File: src/rtl/vector_unit_pkg.sv
// Shared vector-unit types and the lane predicate mask encoding.
package vector_unit_pkg;

  // 32-bit SIMD word, viewed as one word, two 16-bit lanes or four 8-bit lanes.
  typedef union packed {
    logic [31:0]      word;
    logic [1:0][15:0] vect2;
    logic [3:0][7:0]  vect4;
  } vector_t;

  typedef enum logic {
    BIT16 = 1'b0,
    BIT8  = 1'b1
  } esize_t;

  typedef enum logic [2:0] {
    EQL,
    LST,
    LST_EQL,
    MIN,
    MAX
  } vcomp_operation_t;

  typedef struct packed {
    vector_t    result;
    logic [3:0] mask;
  } vbuf_entry_t;

  // Compare ops yield one predicate per lane in the lane MSB; min/max carry no predicate.
  function automatic logic [3:0] vcomp_mask(vector_t v, esize_t es, vcomp_operation_t op);
    logic [3:0] m;
    m = '0;
    case (op)
      EQL, LST, LST_EQL: begin
        if (es == BIT8) begin
          for (int unsigned i = 0; i < 4; i++) begin
            m[i] = v.vect4[i][7];
          end
        end else begin
          m = {2'b00, v.vect2[1][15], v.vect2[0][15]};
        end
      end
      default: m = '0;
    endcase
    return m;
  endfunction

endpackage

File: src/rtl/vector_result_buffer.sv
// Registered result FIFO between the SIMD comparison unit and writeback.
// Captures result plus lane mask on push, holds until the arbiter accepts it.
module vector_result_buffer
  import vector_unit_pkg::*;
#(
  parameter int DEPTH = 2
) (
  input  logic             clk_i,
  input  logic             rst_i,
  input  vector_t          result_i,
  input  esize_t           element_size_i,
  input  vcomp_operation_t operation_i,
  input  logic             data_valid_i,
  input  logic             flush_i,
  input  logic             ready_i,
  output vector_t          result_o,
  output logic [3:0]       mask_o,
  output logic             data_valid_o,
  output logic             full_o,
  output logic             overflow_o
);

  localparam int PTR_W = $clog2(DEPTH);
  localparam int CNT_W = $clog2(DEPTH) + 1;
  localparam logic [CNT_W-1:0] DEPTH_C = CNT_W'(DEPTH);

  vbuf_entry_t      mem_q [DEPTH];
  vbuf_entry_t      mem_d [DEPTH];
  logic [PTR_W-1:0] rd_ptr_q, rd_ptr_d;
  logic [PTR_W-1:0] wr_ptr_q, wr_ptr_d;
  logic [CNT_W-1:0] count_q, count_d;
  logic             overflow_q, overflow_d;

  logic        full, empty, push, pop;
  vbuf_entry_t head;

  assign full  = (count_q == DEPTH_C);
  assign empty = (count_q == '0);
  assign pop   = !empty && ready_i;
  assign push  = data_valid_i && !flush_i && (!full || pop);
  assign head  = mem_q[rd_ptr_q];

  // Next-state for storage, pointers, count and sticky overflow; flush wins over everything.
  always_comb begin
    mem_d      = mem_q;
    rd_ptr_d   = rd_ptr_q;
    wr_ptr_d   = wr_ptr_q;
    count_d    = count_q;
    overflow_d = overflow_q;
    if (flush_i) begin
      rd_ptr_d   = '0;
      wr_ptr_d   = '0;
      count_d    = '0;
      overflow_d = 1'b0;
    end else begin
      // Pointers are log2(DEPTH) wide, so natural overflow implements the modulo wrap.
      if (push) begin
        mem_d[wr_ptr_q].result = result_i;
        mem_d[wr_ptr_q].mask   = vcomp_mask(result_i, element_size_i, operation_i);
        wr_ptr_d               = wr_ptr_q + PTR_W'(1);
      end
      if (pop) begin
        rd_ptr_d = rd_ptr_q + PTR_W'(1);
      end
      count_d = count_q + CNT_W'(push) - CNT_W'(pop);
      if (data_valid_i && full && !pop) begin
        overflow_d = 1'b1;
      end
    end
  end

  // Control state register; reset is treated exactly like a flush.
  always_ff @(posedge clk_i) begin
    if (rst_i) begin
      rd_ptr_q   <= '0;
      wr_ptr_q   <= '0;
      count_q    <= '0;
      overflow_q <= 1'b0;
    end else begin
      rd_ptr_q   <= rd_ptr_d;
      wr_ptr_q   <= wr_ptr_d;
      count_q    <= count_d;
      overflow_q <= overflow_d;
    end
  end

  // Entry storage needs no reset: outputs are gated while the buffer is empty.
  always_ff @(posedge clk_i) begin
    mem_q <= mem_d;
  end

  // Outputs come only from registered head and count; stale data is masked when empty.
  always_comb begin
    data_valid_o = !empty;
    full_o       = full;
    overflow_o   = overflow_q;
    result_o     = empty ? vector_t'('0) : head.result;
    mask_o       = empty ? 4'b0000 : head.mask;
  end

endmodule
File: config.mk
export PLATFORM = ihp-sg13g2
export DESIGN_NAME = vector_result_buffer
export DESIGN_NICKNAME = d
export VERILOG_FILES = /design/src/rtl/vector_unit_pkg.sv /design/src/rtl/vector_result_buffer.sv
export SDC_FILE = /design/constraint.sdc
export NUM_CORES = 1
export LEC_CHECK = 0
export BUFFER_PORTS_ARGS = -buffer_cell sg13g2_buf_1
export CELL_PAD_IN_SITES_DETAIL_PLACEMENT = 1
export CELL_PAD_IN_SITES_GLOBAL_PLACEMENT = 1
export CORE_ASPECT_RATIO = 1.2
export CORE_MARGIN = 24
export CORE_UTILIZATION = 46
export DETAILED_ROUTE_END_ITERATION = 6
export HOLD_SLACK_MARGIN = 0.12
export PLACE_DENSITY = 0.81
export SYNTH_ARGS = -nofsm -noshare
export SYNTH_HDL_FRONTEND = slang
export SYNTH_SLANG_ARGS = --single-unit
File: constraint.sdc
create_clock -name clk_i -period 1.4 [get_ports clk_i]
set_clock_uncertainty 0.2 [all_clocks]
set_input_delay 0.28 -clock clk_i [delete_from_list [all_inputs] [get_ports clk_i]]
set_output_delay 0.28 -clock clk_i [all_outputs]
set_load 0.005 [all_outputs]
==> impl_metrics.py, run 1 <==
metrics = {
    "clock_tree": {
        "numCtsBuffers": 17,
        "clkTransAtPathRegs_ps": 30,
        "clkLatencyLatePin_ps": 340,
        "cts_buffer_depth": 2,
        "h-tree-depth": 4,
        "clock-sinks": 77,
        "cts_tree": "done",
        "ctsRootBufferMaster": "buf_4",
    },
    "drt": {
        "wl_per_cell_um": 29.2,
        "drtIter0Drc": 160,
        "dr.pass1.iters": 4,
        "wl_mm": 16.8,
        "drc": 0,
        "wl_metal3_mm": 6.34,
        "route.metal4.wl_um": 285,
        "vias_per_cell": 5.32,
        "final_antenna_net_count": 0,
        "vias": 3062,
        "wl_metal2_mm": 10.2,
    },
    "grt": {
        "grt_usage_pct": 7.27,
        "antenna_found_initial": 0,
        "grt_max_degree": 17,
        "grt_pass1_wl_mm": 23.3,
        "grt_overflow": 0,
        "grt_pass1_vias": 3244,
    },
    "critical_path": {
        "path_max_fanout": 7,
        "regToRegSetupSlack_ps": -20,
        "crit_path_end_kind": "output port",
        "worstReg2RegEnd": "mem_q[34]",
        "cp_data_arrival_time_ps": 1080,
        "worstSetupStartpointType": "flip-flop",
        "ff2ff_path_depth": 8,
        "crit_type": "reg -> out",
        "regToRegStartpoint": "count_q[0]",
        "cp.required_ps": 920,
    },
    "worst_hold_path": {
        "holdPathEnd": "mem_q[69]",
        "min-delay-start": "mem_q[69]",
        "hold_path_class": "reg -> reg",
        "hold_depth": 1,
    },
    "placed_design": {
        "postPlaceCellArea_mm2": 0.00794,
        "dpl.hpwl_mm": 10.7,
        "dp_slack_ps": -192,
        "port_buffers": 79,
        "gp_congestion": 0.535,
    },
    "cells_and_area": {
        "nFillCells": 831,
        "diodes": 0,
        "final_common_cell": "tiehi",
        "drive_gt1_share_pct": 24.5,
        "area_growth_syn_to_layout_pct": 50.8,
        "final_cell_mix": "tiehi (77), mux2_1 (74), dfrbpq_1 (74)",
        "nNetsFinal": 616,
        "final_cell_area_mm2": 0.0102,
    },
    "yosys": {
        "synth-seq-area-share_pct": 55.6,
        "ys_types": 23,
        "syn_inst": 314,
        "avgSynthCellArea_um2": 21.6,
        "ys_ff_latch": 77,
        "ys.warnings.count": 1,
        "syn_area_mm2": 0.00679,
    },
    "job": {
        "drv_cap": 0,
    },
    "status": {
        "status": "complete, but fails checks",
        "violations": "fanout limit, setup timing",
    },
    "power": {
        "clkPwrFrac_pct": 24.5,
        "p_switching_mw": 1.03,
        "p_seq_share_pct": 62.4,
        "sw_frac_of_total_pct": 17.5,
        "p_comb_share_pct": 13.0,
        "peakVddDrop_v": 0.00545,
        "p_leak_nw": 285,
        "p_per_area_mw_per_mm2": 576,
        "total_power_mw": 5.90,
        "p_int_mw": 4.87,
    },
    "floorplanning": {
        "num_rows": 34,
        "fp.dieW_um": 159,
        "start_util_pct": 47.6,
        "n_tap_cell": 0,
        "die-area_mm2": 0.0288,
        "fp.dieH_um": 181,
        "core_mm2": 0.0143,
        "ioPinCount": 80,
    },
    "timing": {
        "relSlewSlack_pct": 92.2,
        "setup_ws_ps": -155,
        "drv_slew": 0,
        "period_share_pct": 111,
        "fanout_violations": 1,
        "hold_viol": 0,
        "finalSetupViolations": 54,
        "worst_pin_slew_ps": 195,
        "max_freq_mhz": 643,
        "fin_tns_setup_ps": -3670,
        "holdWs_ps": 118,
        "rsz0062_at_grt": "yes",
        "min_period_ps": 1560,
    },
}
## worst max-delay path: stages, from the launching register on
cell and delay [ps]:
dfrbpq_2 230, buf_8 120, buf_2 110, nand2_1 100, a21oi_2 90, buf_2 90
## power by group through the flow
| stage | combinational [mW] | clock (mW) | sequential (mW) |
|---|---|---|---|
| 2_1_floorplan | 0.405 | 0 | 3.63 |
| 3_3_place_gp | 0.506 | 0 | 3.68 |
| 3_5_place_dp | 0.530 | 0 | 3.70 |
| 4_1_cts | 0.671 | 1.46 | 3.67 |
| 5_1_grt | 0.835 | 1.55 | 3.72 |
| 6_report | 0.769 | 1.45 | 3.68 |
## how the worst max path moves through the flow
stage,to,cells after the start,slack [ps],startpoint
after detailed placement,mem_q[37],8,-190,ready_i
after global routing,mask_o[1],5,-250,rd_ptr_q
after floorplan,mem_q[41],6,190,count_q[1]
final,result_o[28],5,-160,rd_ptr_q
after CTS,mask_o[2],5,-100,rd_ptr_q
after global placement,mem_q[19],7,20,ready_i
## cell families after synthesis
group                     synth area share (%)
AOI/OAI and AO/OA                         5.88
and+or+nand+nor                           11.8
muxes                                     19.8
buffers and inverters                     6.39
other                                    0.107
DFF                                       55.6
xor gates and xnor gates                 0.428
## flip-flops by register name (all words and copies together), names as in the netlist
signal,cells
mem_q,72
overflow_o,1
count_q,2
wr_ptr_q,1
rd_ptr_q,1
## through the flow
stage	instances	util [%]
2_1_floorplan	390	-
3_3_place_gp	486	55.7
3_5_place_dp	487	55.7
4_1_cts	561	67.6
5_1_grt	576	71.8
6_report	576	71.8
## cell usage after synthesis
library cell  count  area (um2)
dfrbpq_1         77        3770
a21oi_1          41         372
and2_2            1        10.9
nor3_1            4        36.3
buf_1            12        87.1
inv_4             1        10.9
nor4_1            1        10.9
buf_8             2        47.2
and2_1            2        18.1
tiehi             1        7.26
nor2b_1           2        18.1
nand2_1          36         261
and3_1            2        25.4
inv_1             3        16.3
nor2_1            3        21.8
o21ai_1           3        27.2
xnor2_1           2        29.0
nor4_2            2        43.5
buf_16            6         272
nand2b_1         37         336
mux2_1           74        1340
nor2b_2           1        12.7
nand3_1           1        9.07
## routing by layer
metal / part of all wire (%) / track usage [%]
Metal5: 0 / 0
Metal4: 1.7 / 0
Metal3: 38 / 10.1
Metal2: 61 / 20.2
## repair_timing
item                                    4_1_cts  5_1_grt
setup buffers                                11       15
pin swaps                                    27        8
hold buffers                                 43        1
endpoints found under the setup margin       47      101
gates cloned                                  0        0
hold endpoints to repair                     75        1
gates resized for setup                      98       54
## final cells by class
type                       count  area [um2]  share of cell area (%)
sequential                    77        3780                    36.9
clock inverter                 3        16.3                   0.160
timing repair buffer         186        2680                    26.2
tie                           77         559                    5.46
inverter                       4        39.9                   0.390
clock buffer                  17         392                    3.83
multi-input combinational    212        2770                    27.0
Note: power is estimated with default switching activity, not from simulation.
==> inputs of run 2 (changes only) <==
Clock period 1.4 ns to 1.75 ns, I/O delays scaled along.
==> impl_metrics.py, run 2 (synthesized netlist as in run 1, its figures left out) <==
metrics = {
    "status": {
        "status": "complete, but fails checks",
        "violations": "fanout limit",
    },
    "drt": {
        "dr.pass1.iters": 4,
        "vias_per_cell": 5.10,
        "final_antenna_net_count": 0,
        "wl_mm": 13.5,
        "drtIter0Drc": 94,
        "drc": 0,
        "vias": 2746,
        "wl_per_cell_um": 25.1,
    },
    "critical_path": {
        "cp-endpoint": "result_o[9]",
        "slowest_delay_ps": 250,
        "ff2ff_path_depth": 6,
        "regToRegSetupSlack_ps": 300,
        "crit_slowest_cell": "dfrbpq_1",
        "regToRegStartpoint": "count_q[1]",
        "crit_path_end_kind": "output port",
        "critical_path_cell_count": 5,
        "worstReg2RegEnd": "mem_q[29]",
        "path_max_fanout": 8,
        "critical-path-top-delay-family": "buffers and inverters",
        "cp.required_ps": 1200,
        "crit_start": "count_q[0]",
        "path_buf_inv": 3,
        "crit_type": "reg -> out",
        "worstSetupStartpointType": "flip-flop",
        "cp_data_arrival_time_ps": 1090,
        "worstPathCellList": "nor2_2 -> buf_4 -> buf_2 -> a21oi_1 -> buf_1",
    },
    "worst_hold_path": {
        "min-delay-start": "mem_q[60]",
        "hold_path_class": "reg -> reg",
    },
    "grt": {
        "antenna_found_initial": 0,
        "grt_pass1_vias": 3121,
        "grt_pass1_wl_mm": 21.3,
        "grt_overflow": 0,
        "grt_usage_pct": 6.54,
        "grt_max_degree": 17,
    },
    "power": {
        "p_seq_share_pct": 64.6,
        "p_switching_mw": 0.741,
        "p_int_mw": 3.80,
        "p_per_area_mw_per_mm2": 514,
        "clkPwrFrac_pct": 25.2,
        "p_leak_nw": 346,
        "p_comb_share_pct": 10.2,
        "sw_frac_of_total_pct": 16.3,
        "peakVddDrop_v": 0.00609,
        "total_power_mw": 4.54,
    },
    "placed_design": {
        "gp_congestion": 0.532,
        "postPlaceCellArea_mm2": 0.00778,
        "placed_cells": 482,
        "dpl.hpwl_mm": 10.4,
        "port_buffers": 79,
        "dp_slack_ps": 173,
    },
    "timing": {
        "rsz0062_at_grt": "no",
        "relSlewSlack_pct": 90.6,
        "min_period_ps": 1640,
        "finalSetupViolations": 0,
        "fanout_violations": 1,
        "hold_viol": 0,
        "max_freq_mhz": 608,
        "period_share_pct": 94.0,
        "worst_pin_slew_ps": 236,
        "setup_ws_ps": 105,
        "fin_tns_setup_ps": 0,
        "drv_slew": 0,
    },
    "cells_and_area": {
        "final_common_cell": "buf_1",
        "drive_gt1_share_pct": 8.36,
        "multi_input_area_mm2": 0.00258,
        "diodes": 0,
        "regArea_mm2": 0.00377,
        "final_cell_mix": "buf_1 (91), tiehi (77), dfrbpq_1 (76)",
        "regMostFlops": "mem_q",
        "nFillCells": 893,
        "nNetsFinal": 578,
        "area_growth_syn_to_layout_pct": 30.0,
        "finalNonFillerCells": 538,
        "largest_reg_flops": 72,
        "final_cell_area_mm2": 0.00883,
        "reg_top3": "mem_q: 72 flops, count_q: 2 flops",
    },
    "clock_tree": {
        "clock-sinks": 77,
        "cts_buffer_depth": 2,
        "numCtsBuffers": 17,
        "clkLatencyLatePin_ps": 330,
        "clkTransAtPathRegs_ps": 30,
        "ctsRootBufferMaster": "buf_4",
        "h-tree-depth": 4,
        "cts_setup_buffers": 0,
        "cts_tree": "done",
    },
    "floorplanning": {
        "core_mm2": 0.0143,
        "die-area_mm2": 0.0288,
        "fp.dieW_um": 159,
        "start_util_pct": 47.6,
        "n_tap_cell": 0,
        "num_rows": 34,
        "ioPinCount": 80,
        "fp.dieH_um": 181,
    },
    "job": {
        "drv_cap": 0,
    },
}
run 2: final cells by class:
| cell class | count | area share, % |
|---|---|---|
| Tie cell | 77 | 6.33 |
| Timing Repair Buffer | 148 | 16.8 |
| Clock inverter | 3 | 0.185 |
| Clock buffer | 17 | 4.44 |
| Sequential cell | 77 | 42.8 |
| Inverter | 4 | 0.308 |
| Multi-Input combinational cell | 212 | 29.2 |
run 2: worst register-to-register path: stages (launching register included):
cell and delay, ps:
dfrbpq_1 230, nor2b_2 130, and2_2 110, nor4_2 110
buf_4 170, buf_2 180, mux2_1 200
run 2: repair_timing:
action                                  in CTS  in global routing
endpoints found under the setup margin      19                 31
hold buffers                                36                  0
resized for setup                            8                  9
pin swaps                                    0                  0
cloned                                       0                  0
endpoints found under the hold margin       69                  0
run 2: worst min path at each step:
| stage | endpoint | depth (start not counted) |
|---|---|---|
| final | mem_q[60] | 1 |
| after global routing | mem_q[49] | 1 |
| after CTS | mem_q[71] | 1 |
| after detailed placement | overflow_o | 2 |
| after global placement | overflow_o | 2 |
| after floorplan | overflow_o | 2 |
run 2: stage by stage:
| step | hold slack (ps) | utilization, % |
|---|---|---|
| 2_1_floorplan | 70.9 | - |
| 3_3_place_gp | 72.6 | 54.6 |
| 3_5_place_dp | 77.4 | 54.6 |
| 4_1_cts | 121 | 61.7 |
| 5_1_grt | 128 | 61.9 |
| 6_report | 118 | 61.9 |
run 2: routing by layer:
layer	share of wire [%]	wire [um]	up-vias	GRT usage, %
Metal1	-	-	1507	-
Metal2	59	8020	1231	17.4
Metal3	40	5450	8	9.64
Metal4	0.27	37	0	0
Metal5	0	0	-	0
run 2: power groups by stage:
stage               Clock, mW  Sequential (mW)  Combinational [mW]
floorplan                   0             2.91               0.324
global placement            0             2.94               0.394
detailed placement          0             2.96               0.411
CTS                      1.17             2.93               0.464
global route             1.24             2.96               0.518
finish                   1.14             2.93               0.465
==> inputs of run 3 (changes only) <==
Settings changed: CORE_ASPECT_RATIO 1.2 to 1.1.
==> impl_metrics.py, run 3 (synthesized netlist as in run 1, its figures left out) <==
metrics = {
    "placed_design": {
        "postPlaceCellArea_mm2": 0.00781,
        "port_buffers": 79,
        "gp_congestion": 0.515,
        "placed_cells": 479,
        "dpl.hpwl_mm": 10.4,
    },
    "floorplanning": {
        "fp.dieH_um": 175,
        "fp.dieW_um": 164,
        "n_tap_cell": 0,
        "core_mm2": 0.0144,
        "ioPinCount": 80,
        "num_rows": 33,
        "die-area_mm2": 0.0287,
        "start_util_pct": 47.0,
    },
    "cells_and_area": {
        "final_cell_area_mm2": 0.00886,
        "finalNonFillerCells": 535,
        "final_cell_mix": "buf_1 (86), tiehi (77), dfrbpq_1 (75)",
        "nNetsFinal": 575,
        "nFillCells": 887,
        "area_growth_syn_to_layout_pct": 30.6,
        "regMostFlops": "mem_q",
        "largest_reg_flops": 72,
        "drive_gt1_share_pct": 8.97,
        "final_common_cell": "buf_1",
        "diodes": 0,
        "reg_top3": "mem_q: 72 flops, count_q: 2 flops",
    },
    "clock_tree": {
        "numCtsBuffers": 17,
        "ctsRootBufferMaster": "buf_4",
        "h-tree-depth": 4,
        "clkLatencyLatePin_ps": 330,
        "clkTransAtPathRegs_ps": 30,
        "clock-sinks": 77,
        "cts_buffer_depth": 2,
        "cts_tree": "done",
    },
    "power": {
        "p_leak_nw": 359,
        "p_per_area_mw_per_mm2": 515,
        "peakVddDrop_v": 0.00502,
    },
    "timing": {
        "finalSetupViolations": 0,
        "period_share_pct": 93.8,
        "drv_slew": 0,
        "relSlewSlack_pct": 91.5,
        "fin_tns_setup_ps": 0,
        "max_freq_mhz": 609,
        "hold_viol": 0,
        "worst_pin_slew_ps": 213,
        "fanout_violations": 1,
        "rsz0062_at_grt": "no",
        "min_period_ps": 1640,
    },
    "drt": {
        "vias_per_cell": 5.20,
        "final_antenna_net_count": 0,
        "dr.pass1.iters": 4,
        "wl_metal3_mm": 5.78,
        "wl_per_cell_um": 26.1,
        "route.metal4.wl_um": 141,
        "wl_mm": 13.9,
        "vias": 2780,
        "drtIter0Drc": 95,
        "drc": 0,
        "wl_metal2_mm": 8.02,
    },
    "grt": {
        "grt_usage_pct": 6.72,
        "grt_max_degree": 17,
        "grt_pass1_vias": 3098,
        "grt_pass1_wl_mm": 21.5,
        "grt_overflow": 0,
        "antenna_found_initial": 0,
    },
    "job": {
        "drv_cap": 0,
    },
    "status": {
        "status": "complete, but fails checks",
        "violations": "fanout limit",
    },
    "critical_path": {
        "crit_type": "reg -> out",
        "worstSetupStartpointType": "flip-flop",
        "cp_data_arrival_time_ps": 1090,
        "crit_path_end_kind": "output port",
        "cp.required_ps": 1200,
        "path_max_fanout": 6,
    },
    "worst_hold_path": {
        "hold_path_class": "reg -> reg",
    },
}
[run 3: final cells by class]
cell class              instances  area [um2]  share of cell area [%]
inverters                       4        27.2                   0.307
flip-flops and latches         77        3780                    42.6
repair buffers                145        1520                    17.1
clock buffers                  17         392                    4.42
clock inverters                 3        16.3                   0.184
multi-input cells             212        2580                    29.1
tie cells                      77         559                    6.31
[run 3: repair_timing]
action                     4_1_cts  5_1_grt
setup buffers                    0        0
hold buffers                    36        0
resized for setup                6       13
hold endpoints to repair        69        0
setup endpoints to repair       24       28
[run 3: path summary, 6_finish.rpt]
path                   start           to  slack (ps)  cells after the start
setup / recovery    rd_ptr_q  result_o[9]         110                      5
hold / removal     mem_q[20]    mem_q[20]         120                      1
setup reg to reg  count_q[0]    mem_q[40]         340                      6
hold reg to reg    mem_q[20]    mem_q[20]         120                      1
[run 3: where the power goes]
| group | internal, mW | switching, mW |
|---|---|---|
| Sequential | 2.81 | 0.123 |
| Combinational | 0.298 | 0.174 |
| Clock | 0.693 | 0.463 |
[run 3: stage by stage]
stage                     worst slack (ps)  power, mW  utilization (%)  hold WS (ps)
after floorplan                        478       3.23                -          70.9
after global placement                 194       3.34             54.1          72.7
after detailed placement               174       3.37             54.1          91.2
after CTS                             3.26       4.59             61.1           121
after global routing                  3.66       4.74             61.4           126
final                                  109       4.56             61.4           116
[run 3: layer usage]
metal   track usage, %  part of all wire [%]
Metal5               0                     0
Metal4          0.0931                   1.0
Metal2            17.4                    58
Metal3            10.1                    41
[run 3: critical path: stages, from the launching register on]
cell and delay, ps:
dfrbpq_2 210, buf_2 110, buf_1 110, nand2b_1 100
a21oi_1 100, buf_1 110
